--- config.mk ---
export PLATFORM = asap7
export DESIGN_NAME = lvds_frame_gen
export DESIGN_NICKNAME = d
export VERILOG_FILES = /design/src/rtl/lvds_frame_gen.sv
export SDC_FILE = /design/constraint.sdc
export NUM_CORES = 1
export LEC_CHECK = 0
export BUFFER_PORTS_ARGS = -buffer_cell BUFx4_ASAP7_75t_R
export CORE_MARGIN = 2.5
export CORE_UTILIZATION = 54
export CORNER = TC
export CTS_BUF_LIST = BUFx16f_ASAP7_75t_R
export DETAILED_ROUTE_END_ITERATION = 10
export PLACE_DENSITY_LB_ADDON = 0.25
export SYNTH_ARGS = -nofsm -noshare
export SYNTH_HDL_FRONTEND = slang
export SYNTH_SLANG_ARGS = --single-unit
--- constraint.sdc ---
# times in ps, capacitances in fF
create_clock -name clk -period 360 [get_ports clk]
set_input_delay 18 -clock clk [delete_from_list [all_inputs] [get_ports clk]]
set_output_delay 18 -clock clk [all_outputs]
set_load 0.5 [all_outputs]
--- src/rtl/lvds_frame_gen.sv ---
// Test-pattern frame generator feeding the 2-lane LVDS serializer.
// Emits sync word, then LINES lines of LINE_LEN active words each followed by GAP_LEN idle words.
module lvds_frame_gen #(
    parameter int unsigned DATA_W   = 8,
    parameter int unsigned LINE_LEN = 256,
    parameter int unsigned LINES    = 16,
    parameter int unsigned GAP_LEN  = 16
) (
    input  logic              clk,
    input  logic              reset,
    input  logic              enable,
    input  logic              cfg_valid,
    input  logic [1:0]        cfg_pattern,
    input  logic [DATA_W-1:0] cfg_seed,
    output logic              cfg_ready,
    input  logic              word_ready,
    output logic [DATA_W-1:0] lane0_data,
    output logic [DATA_W-1:0] lane1_data,
    output logic              data_valid,
    output logic              sync,
    output logic [15:0]       frame_cnt,
    output logic              busy
);

    localparam int unsigned COL_W  = (LINE_LEN > 1) ? $clog2(LINE_LEN) : 1;
    localparam int unsigned LINE_W = (LINES > 1) ? $clog2(LINES) : 1;
    localparam int unsigned GAP_W  = (GAP_LEN > 1) ? $clog2(GAP_LEN) : 1;
    localparam logic [DATA_W-1:0] SYNC_WORD = DATA_W'(8'hBC);

    localparam logic [1:0] PAT_COUNTER = 2'd0;
    localparam logic [1:0] PAT_PRBS    = 2'd1;
    localparam logic [1:0] PAT_FIXED   = 2'd2;

    typedef enum logic [1:0] {S_IDLE, S_SYNC, S_ACTIVE, S_GAP} state_t;

    state_t              r_state;
    logic [COL_W-1:0]    r_col;
    logic [LINE_W-1:0]   r_line;
    logic [GAP_W-1:0]    r_gap;
    logic [1:0]          r_pattern;
    logic [DATA_W-1:0]   r_seed;
    logic [6:0]          r_lfsr0;
    logic [6:0]          r_lfsr1;
    logic [DATA_W-1:0]   r_lane0;
    logic [DATA_W-1:0]   r_lane1;
    logic                r_valid;
    logic                r_sync;
    logic                r_busy;
    logic                r_cfg_ready;
    logic [15:0]         r_frame_cnt;

    logic [6:0]          w_seed0;
    logic [6:0]          w_seed1_raw;
    logic [6:0]          w_seed1;
    logic [6:0]          w_cur0;
    logic [6:0]          w_cur1;
    logic [COL_W-1:0]    w_next_col;
    logic [LINE_W-1:0]   w_next_line;
    logic [DATA_W-1:0]   w_pat0;
    logic [DATA_W-1:0]   w_pat1;
    logic                w_last_col;
    logic                w_last_gap;
    logic                w_last_line;

    // x^7 + x^6 + 1, shifting left
    function automatic logic [6:0] prbs_step(input logic [6:0] x);
        return {x[5:0], x[6] ^ x[5]};
    endfunction

    assign w_seed0     = (r_seed[6:0] == 7'h00) ? 7'h01 : r_seed[6:0];
    assign w_seed1_raw = w_seed0 ^ 7'h55;
    assign w_seed1     = (w_seed1_raw == 7'h00) ? 7'h01 : w_seed1_raw;

    // The LFSR registers hold the value for the next active word; the first word of a frame uses the seed.
    assign w_cur0 = (r_state == S_SYNC) ? w_seed0 : r_lfsr0;
    assign w_cur1 = (r_state == S_SYNC) ? w_seed1 : r_lfsr1;

    assign w_last_col  = (r_col == COL_W'(LINE_LEN - 1));
    assign w_last_gap  = (r_gap == GAP_W'(GAP_LEN - 1));
    assign w_last_line = (r_line == LINE_W'(LINES - 1));

    // Column/line of the active word that would be loaded on this word_ready edge
    always_comb begin
        w_next_col  = '0;
        w_next_line = r_line;
        case (r_state)
            S_SYNC:   w_next_line = '0;
            S_ACTIVE: w_next_col  = r_col + COL_W'(1);
            S_GAP:    w_next_line = r_line + LINE_W'(1);
            default:  w_next_col  = '0;
        endcase
    end

    always_comb begin
        w_pat0 = DATA_W'(w_next_line);
        w_pat1 = DATA_W'(w_next_col);
        case (r_pattern)
            PAT_COUNTER: begin
                w_pat0 = DATA_W'(w_next_col);
                w_pat1 = ~DATA_W'(w_next_col);
            end
            PAT_PRBS: begin
                w_pat0 = DATA_W'(w_cur0);
                w_pat1 = DATA_W'(w_cur1);
            end
            PAT_FIXED: begin
                w_pat0 = r_seed;
                w_pat1 = ~r_seed;
            end
            default: ;
        endcase
    end

    always_ff @(posedge clk) begin
        if (reset) begin
            r_state     <= S_IDLE;
            r_col       <= '0;
            r_line      <= '0;
            r_gap       <= '0;
            r_pattern   <= PAT_COUNTER;
            r_seed      <= '0;
            r_lfsr0     <= 7'h01;
            r_lfsr1     <= 7'h01;
            r_lane0     <= '0;
            r_lane1     <= '0;
            r_valid     <= 1'b0;
            r_sync      <= 1'b0;
            r_busy      <= 1'b0;
            r_cfg_ready <= 1'b1;
            r_frame_cnt <= 16'd0;
        end else begin
            case (r_state)
                S_IDLE: begin
                    if (cfg_valid) begin
                        r_pattern <= cfg_pattern;
                        r_seed    <= cfg_seed;
                    end
                    if (enable) begin
                        r_state     <= S_SYNC;
                        r_lane0     <= SYNC_WORD;
                        r_lane1     <= SYNC_WORD;
                        r_sync      <= 1'b1;
                        r_busy      <= 1'b1;
                        r_cfg_ready <= 1'b0;
                    end
                end
                S_SYNC: begin
                    if (word_ready) begin
                        r_state <= S_ACTIVE;
                        r_col   <= '0;
                        r_line  <= '0;
                        r_sync  <= 1'b0;
                        r_valid <= 1'b1;
                        r_lane0 <= w_pat0;
                        r_lane1 <= w_pat1;
                        r_lfsr0 <= prbs_step(w_cur0);
                        r_lfsr1 <= prbs_step(w_cur1);
                    end
                end
                S_ACTIVE: begin
                    if (word_ready) begin
                        if (w_last_col) begin
                            r_state <= S_GAP;
                            r_gap   <= '0;
                            r_valid <= 1'b0;
                            r_lane0 <= '0;
                            r_lane1 <= '0;
                        end else begin
                            r_col   <= w_next_col;
                            r_lane0 <= w_pat0;
                            r_lane1 <= w_pat1;
                            r_lfsr0 <= prbs_step(w_cur0);
                            r_lfsr1 <= prbs_step(w_cur1);
                        end
                    end
                end
                S_GAP: begin
                    if (word_ready) begin
                        if (!w_last_gap) begin
                            r_gap <= r_gap + GAP_W'(1);
                        end else if (!w_last_line) begin
                            r_state <= S_ACTIVE;
                            r_line  <= w_next_line;
                            r_col   <= '0;
                            r_valid <= 1'b1;
                            r_lane0 <= w_pat0;
                            r_lane1 <= w_pat1;
                            r_lfsr0 <= prbs_step(w_cur0);
                            r_lfsr1 <= prbs_step(w_cur1);
                        end else begin
                            r_frame_cnt <= r_frame_cnt + 16'd1;
                            if (enable) begin
                                r_state <= S_SYNC;
                                r_lane0 <= SYNC_WORD;
                                r_lane1 <= SYNC_WORD;
                                r_sync  <= 1'b1;
                            end else begin
                                r_state     <= S_IDLE;
                                r_busy      <= 1'b0;
                                r_cfg_ready <= 1'b1;
                            end
                        end
                    end
                end
                default: r_state <= S_IDLE;
            endcase
        end
    end

    assign cfg_ready  = r_cfg_ready;
    assign lane0_data = r_lane0;
    assign lane1_data = r_lane1;
    assign data_valid = r_valid;
    assign sync       = r_sync;
    assign frame_cnt  = r_frame_cnt;
    assign busy       = r_busy;

endmodule
==> results of run 1 <==
[worst register-to-register path: cells and delay by family, from the launching register on]
family / cells / stage delay [ps]
AOI/OAI and AO/OA: 2 / 86
and+or+nand+nor: 4 / 157
DFF: 1 / 60
buffers and inverters: 1 / 26
[stage by stage]
step	utilization [%]	total power, uW	setup TNS [ps]	std cells
floorplan	-	1017	-6.779	534
global placement	62.07	1164	0	666
detailed placement	62.07	1169	0	666
CTS	64.93	1458	0	682
global route	64.93	1508	0	682
finish	64.93	1459	0	682
[sequential cells by signal, summed over array words and instances, names as in the netlist, 4 cells and up]
signal	flops
lane0_data	8
frame_cnt	16
r_col	8
r_seed	8
r_lfsr1	7
r_line	4
r_gap	4
r_lfsr0	7
lane1_data	8
[logic make-up (layout without fill, tap and decap cells)]
logic type / count (synthesis) / after routing
xor+xnor: 11 / 11
buf+inv: 97 / 165
compound gates: 161 / 161
flops: 78 / 78
simple gates: 187 / 187
[worst max path at each step]
stage | slack, ps | end | start
finish | 23 | r_lfsr0[0] | r_line[3]
global route | 19 | r_lfsr0[0] | r_line[3]
CTS | 29 | r_lfsr0[0] | r_line[3]
detailed placement | 29 | r_lfsr0[1] | r_line[3]
global placement | 31 | frame_cnt[15] | frame_cnt[3]
floorplan | -7 | frame_cnt[15] | r_line[1]
[layer usage]
layer	track usage, %	routed length (um)	vias to the layer above
M7	0	0	-
M6	0	0	0
M5	1.390	24	0
M4	2.613	168	38
M3	14.40	755	295
M2	15.68	563	2740
M1	-	-	2003
[synthesized netlist by cell type (all sizes together)]
library cell / count
OA222: 1
NOR2: 24
AO22: 2
OAI22: 1
AND5: 4
AO221: 6
AOI22: 2
AO32: 3
AND4: 8
AOI221: 3
AO31: 1
OR4: 12
AO211: 1
OAI21: 17
AOI211: 4
XNOR2: 9
OA22: 3
OA21: 20
AOI21: 17
DFFHQN: 78
OA211: 42
AND3: 25
INV: 65
BUF: 32
OR2: 21
AND2: 17
NAND2: 40
OR5: 7
XOR2: 2
AO21: 38
OR3: 29
[area by class of cell]
class                   instances  area (um^2)
fillers                       639        41.52
clock inverters                 7       0.4957
multi-input cells             359        37.31
inverters                      65        2.843
repair buffers                 84        8.252
clock buffers                   9        2.887
flip-flops and latches         78        22.74
well taps                      80        2.333
[where the power goes]
group          total (uW)  internal (uW)  switching [uW]
clock network         292            178             114
logic                 714            348             367
registers             453            390            62.2
total                1460            916             543
==> impl_metrics.json, run 1 <==
{
  "status": "finished clean",
  "place_hpwl_um": 1165,
  "drc": 0,
  "synth.distinct_cells": 35,
  "antenna_left": 0,
  "synth_area_um2": 65.35,
  "grt_max_degree": 28,
  "wire_per_inst_um": 2.216,
  "skew_ps": 3.489,
  "htree_levels": 3,
  "root_buffer": "BUFx16f",
  "crit_type": "flop to flop",
  "final_cell_mix": "78 x DFFHQNx1, 66 x INVx1, 50 x BUFx4, 42 x OA211x2, 40 x NAND2x1",
  "place_congestion": 0.5792,
  "finalSetupViolCount": 0,
  "irDropWorstVdd_v": 0.009481,
  "syn_inst": 534,
  "die_area_um2": 256.0,
  "ys_warn_count": 1,
  "reg2reg_from": "r_line[3]",
  "reg2reg_depth": 7,
  "worstSkewPairLatency_ps": 48,
  "final_common_cell": "DFFHQNx1",
  "overflow": 0,
  "fin_nets": 612,
  "first_global_vias": 4733,
  "cts_hold_repair.buffers": 0,
  "synth_area_leaders": "DFFHQNx1 35%, OA211x2 7.5%, NAND2x1 5.4%",
  "yosysSeqAreaShare_pct": 34.81,
  "synth-seq-cells": 78,
  "synthSimpleGateAreaFrac_pct": 25.99,
  "dp_slack_ps": 28.79,
  "rsz0062_at_grt": "false",
  "path_clk_slew_ps": 11,
  "synth.net_count": 549,
  "drv_slew": 0,
  "cts_buffers": 9,
  "postCtsSetupBuffers": 0,
  "critPathBufInv": 1,
  "cts_sinks": 78,
  "avgSynthCellArea_um2": 0.1224,
  "synth-xor-area-share_pct": 2.722,
  "tightest_slew_ps": 113.7,
  "synth_compound_area_share_pct": 28.38,
  "maxCapViolations": 0,
  "critPathCaptureType": "flop",
  "portBuffers": 50,
  "final_layout_size_suffix_gt1_share_pct": 35.88,
  "holdPathEnd": "r_seed[7]",
  "drt-total-wl_um": 1511,
  "yosys.area.top_type": "DFFHQNx1",
  "antennaDiodeCount": 0,
  "grt_pass1_wl_um": 2408,
  "core_area_um2": 118.4,
  "fp.dieH_um": 16,
  "period_minus_slack_ps": 336.7,
  "crit_slowest_cell": "DFFHQNx1",
  "dr_total_vias": 5076,
  "worst-path-stages": 7,
  "maxSlewHeadroom_pct": 64.45,
  "whs_path_depth": 2,
  "max_clock_freq_ghz": 2.970,
  "critPathRequiredTime_ps": 401,
  "clk_path_buf_depth": 2,
  "ios": 51,
  "hold_viol_final": 0,
  "cts_resized": 0,
  "path_max_fanout": 18,
  "grt_usage_pct": 7.064,
  "p_leak_uw": 0.07412,
  "start_util_pct": 55.20,
  "cp-start-kind": "flop",
  "vias_per_cell": 7.443,
  "critPathTopFamily": "simple AND/OR/NAND/NOR gates",
  "worstHoldStart": "cfg_seed[7]",
  "synth_top_area_share_pct": 34.81,
  "place_area_um2": 73.48,
  "synth_comb_area_leader": "compound AO/OA/AOI/OAI gates",
  "layout_setup_ws_ps": 23.33,
  "drtIter0Drc": 158,
  "rows": 40,
  "critical_path.max_stage_delay_ps": 60,
  "post-route-period-util_pct": 93.52,
  "worstPathArrival_ps": 378,
  "cts_tree": "done",
  "dr.pass1.iters": 4,
  "cp_cell_sequence": "OR4x1 -> BUFx3 -> OA21x2 -> OR2x2 -> AND2x2 -> OA211x2 -> OR3x1",
  "p_per_area_mw_per_mm2": 18980,
  "area_growth_syn_to_layout_pct": 17.63,
  "holdCritPathClass": "input pin to flop",
  "fin_hold_ws_ps": 10.13,
  "rr_endpoint": "r_lfsr0[0]",
  "yosys.area_share.adder_pct": 0,
  "die_x_um": 16,
  "r2r_slack_ps": 23,
  "final_area_um2": 76.87
}
Note: power is estimated with default switching activity, not from simulation.
==> run 2, diff against run 1 <==
MAX_ROUTING_LAYER = M5   (was unset)
==> impl_metrics.json, run 2 (synthesis gave the netlist of run 1 again) <==
{
  "first_global_vias": 4643,
  "dr_total_vias": 5088,
  "path_max_fanout": 18,
  "place_congestion": 0.6203,
  "holdCritPathClass": "input pin to flop",
  "cts_sinks": 78,
  "irDropWorstVdd_v": 0.009896,
  "postCtsSetupBuffers": 0,
  "largest_reg_flops": 16,
  "area_growth_syn_to_layout_pct": 17.98,
  "ios": 51,
  "fin_nets": 612,
  "fillers": 639,
  "p_per_area_mw_per_mm2": 19180,
  "place_hpwl_um": 1161,
  "finalSetupViolCount": 0,
  "clk_path_buf_depth": 2,
  "cp-start-kind": "flop",
  "grt_usage_pct": 9.115,
  "worstSkewPairLatency_ps": 48,
  "critPathCaptureType": "flop",
  "path_clk_slew_ps": 11,
  "final_cell_mix": "78 x DFFHQNx1, 66 x INVx1, 50 x BUFx4, 42 x OA211x2, 40 x NAND2x1",
  "p_leak_uw": 0.07453,
  "max_clock_freq_ghz": 2.991,
  "layout_setup_ws_ps": 25.70,
  "wire_per_inst_um": 2.242,
  "rsz0062_at_grt": "false",
  "drv_slew": 0,
  "rows": 40,
  "post-route-period-util_pct": 92.86,
  "die_area_um2": 256.0,
  "grt_max_degree": 28,
  "antennaDiodeCount": 0,
  "drc": 0,
  "final_layout_size_suffix_gt1_share_pct": 35.88,
  "grt_pass1_wl_um": 2375,
  "crit_type": "flop to flop",
  "status": "finished clean",
  "start_util_pct": 55.20,
  "drt-total-wl_um": 1529,
  "cts_buffers": 9,
  "antenna_left": 0,
  "hold_viol_final": 0,
  "die_x_um": 16,
  "worstPathArrival_ps": 376,
  "portBuffers": 50,
  "core_area_um2": 118.4,
  "dp_slack_ps": 28.64,
  "maxCapViolations": 0,
  "dr.pass1.iters": 4,
  "maxSlewHeadroom_pct": 64.55,
  "fp.dieH_um": 16,
  "vias_per_cell": 7.460,
  "overflow": 0,
  "final_common_cell": "DFFHQNx1",
  "drtIter0Drc": 96,
  "cts_resized": 0,
  "cts_tree": "done",
  "root_buffer": "BUFx16f",
  "final_util_pct": 65.12,
  "htree_levels": 3,
  "fin_hold_ws_ps": 9.872,
  "critPathRequiredTime_ps": 401,
  "cts_hold_repair.buffers": 0,
  "tightest_slew_ps": 113.4,
  "skew_ps": 3.762,
  "period_minus_slack_ps": 334.3
}
[run 2: cell count changes in the layout (fill, tap and decap cells not counted), sizes merged]
cell / delta
INV: -1
BUF: +1
[run 2: worst max-delay path, cell delays in order (launching register included)]
cell,delay (ps)
DFFHQNx1,59
OR4x1,44
BUFx3,26
OA21x2,29
OR2x2,33
AND2x2,49
OA211x2,55
OR3x1,30
[run 2: cell type report]
cell class | count | area, um^2 | area share (%)
Clock buffer | 10 | 3.208 | 4.160
Sequential cell | 78 | 22.74 | 29.50
Clock inverter | 6 | 0.4082 | 0.5295
Inverter | 65 | 2.843 | 3.688
Timing Repair Buffer | 84 | 8.252 | 10.70
Tap cell | 80 | 2.333 | 3.026
Multi-Input combinational cell | 359 | 37.31 | 48.39
[run 2: power breakdown]
part | total [uW] | switching (uW) | leakage, uW | internal [uW]
sequential | 453 | 62.4 | 0.0174 | 390
clock | 311 | 115 | 0.00553 | 196
combinational | 715 | 367 | 0.0516 | 348
total | 1480 | 545 | 0.0745 | 934
[run 2: routing by layer]
layer	wire length (um)	share of wire [%]	vias to the layer above	global-route usage (%)
M5	31	2.0	0	1.803
M7	0	0	-	-
M3	764	50	323	14.51
M2	572	37	2726	15.29
M6	0	0	0	-
M4	161	11	36	2.207
M1	-	-	2003	-
[run 2: final timing paths]
kind / startpoint / to / slack [ps] / depth (start not counted)
setup reg to reg: r_line[3] / r_lfsr0[0] / 26 / 7
hold / removal: cfg_seed[3] / r_seed[3] / 10 / 2
hold reg to reg: busy / busy / 53 / 1
setup / recovery: r_line[3] / r_lfsr0[0] / 26 / 7
[run 2: metrics by stage]
stage | setup TNS, ps | power (uW) | instances | area (um^2)
4_1_cts | 0 | 1477 | 682 | 77.10
3_5_place_dp | 0 | 1168 | 666 | 73.48
3_3_place_gp | 0 | 1164 | 666 | 73.48
2_1_floorplan | -6.779 | 1017 | 534 | 65.42
6_report | 0 | 1479 | 682 | 77.10
5_1_grt | 0 | 1525 | 682 | 77.10
==> run 3, diff against run 2 <==
CORE_ASPECT_RATIO = 0.9   (was unset)
==> impl_metrics.json, run 3 (synthesis gave the netlist of run 1 again) <==
{
  "cts_buffers": 9,
  "worstPathArrival_ps": 378,
  "start_util_pct": 56.61,
  "drv_slew": 0,
  "path_max_fanout": 21,
  "die_x_um": 16.60,
  "rsz0062_at_grt": "false",
  "multi_input_area_um2": 37.31,
  "maxSlewHeadroom_pct": 62.45,
  "wire_per_inst_um": 2.280,
  "wirelength_m2_um": 592,
  "worstSkewPairLatency_ps": 48,
  "cts_resized": 0,
  "fp.dieH_um": 15.44,
  "cts_tree": "done",
  "crit_type": "flop to flop",
  "fin_nets": 612,
  "hold_viol_final": 0,
  "p_per_area_mw_per_mm2": 19160,
  "status": "finished clean",
  "die_area_um2": 256.2,
  "dr_total_vias": 5107,
  "clk_path_buf_depth": 2,
  "drt-total-wl_um": 1541,
  "layout_setup_ws_ps": 14.86,
  "place_congestion": 0.6585,
  "maxCapViolations": 0,
  "root_buffer": "BUFx16f",
  "seq_area_um2": 22.74,
  "portBuffers": 50,
  "first_global_vias": 4553,
  "antennaDiodeCount": 0,
  "fillers": 629,
  "dp_slack_ps": 18.94,
  "largest_reg_flops": 16,
  "cts_sinks": 78,
  "max_clock_freq_ghz": 2.897,
  "overflow": 0,
  "period_minus_slack_ps": 345.1,
  "m3WireLength_um": 702,
  "grt_max_degree": 26,
  "place_hpwl_um": 1173,
  "final_area_um2": 76.76,
  "htree_levels": 3,
  "grt_pass1_wl_um": 2418,
  "m4_length_um": 215,
  "tightest_slew_ps": 120.2,
  "drc": 0,
  "skew_ps": 4.010,
  "holdCritPathClass": "input pin to flop",
  "critPathRequiredTime_ps": 393,
  "ios": 51,
  "postCtsSetupBuffers": 0,
  "path_clk_slew_ps": 12,
  "cts_hold_repair.buffers": 0,
  "final_layout_size_suffix_gt1_share_pct": 36.05,
  "place_area_um2": 73.13,
  "rows": 37,
  "grt_usage_pct": 9.409,
  "drtIter0Drc": 170,
  "dr.pass1.iters": 4,
  "irDropWorstVdd_v": 0.004785,
  "final_common_cell": "DFFHQNx1",
  "antenna_left": 0,
  "cp-start-kind": "flop",
  "area_growth_syn_to_layout_pct": 17.47,
  "post-route-period-util_pct": 95.87,
  "p_leak_uw": 0.07426,
  "vias_per_cell": 7.555,
  "final_cell_mix": "78 x DFFHQNx1, 65 x INVx1, 50 x BUFx4, 42 x OA211x2, 40 x NAND2x1",
  "core_area_um2": 115.4,
  "finalSetupViolCount": 0,
  "critPathCaptureType": "flop"
}
## run 3: path summary, 6_finish.rpt
kind                    start          to  slack (ps)  cells past startpoint
hold / removal    cfg_seed[7]   r_seed[7]          10                      2
setup reg to reg    r_line[3]  r_lfsr0[1]          15                      8
setup / recovery    r_line[3]  r_lfsr0[1]          15                      8
hold reg to reg      r_gap[3]    r_gap[3]          54                      1
## run 3: report_power, final
part	leakage, uW	internal (uW)	switching, uW
sequential	0.0174	390	62.0
clock	0.00555	196	113
combinational	0.0513	342	368
## run 3: area by class of cell
type,instances,area share [%]
Multi-Input combinational cell,359,48.60
Sequential cell,78,29.63
Timing Repair Buffer,84,10.52
Clock buffer,10,4.179
Inverter,65,3.704
Tap cell,74,2.811
Clock inverter,6,0.5508
## run 3: metrics by stage
stage | setup TNS [ps] | total power (uW) | util, % | instances | hold slack, ps
floorplan | -6.779 | 1017 | - | 534 | 28.42
global placement | 0 | 1152 | 63.35 | 660 | 52.64
detailed placement | 0 | 1162 | 63.35 | 660 | 53.55
CTS | 0 | 1470 | 66.49 | 676 | 8.622
global route | 0 | 1516 | 66.49 | 676 | 8.201
finish | 0 | 1471 | 66.49 | 676 | 10.08
## run 3: routing by layer
layer  vias to the layer above  GRT usage, %  share of wire (%)
M5                           0         1.585                1.9
M1                        2004             -                  -
M2                        2722         17.25                 38
M7                           -             -                  0
M6                           0             -                  0
M4                          35         3.125                 14
M3                         346         13.23                 46
## run 3: worst max-delay path, cell delays in order (launching register included)
cell and delay (ps):
DFFHQNx1 59, OR4x1 44, BUFx3 26, OA21x2 29
OR2x2 34, AND2x2 50, BUFx3 39, NAND2x1 15
OA211x2 28
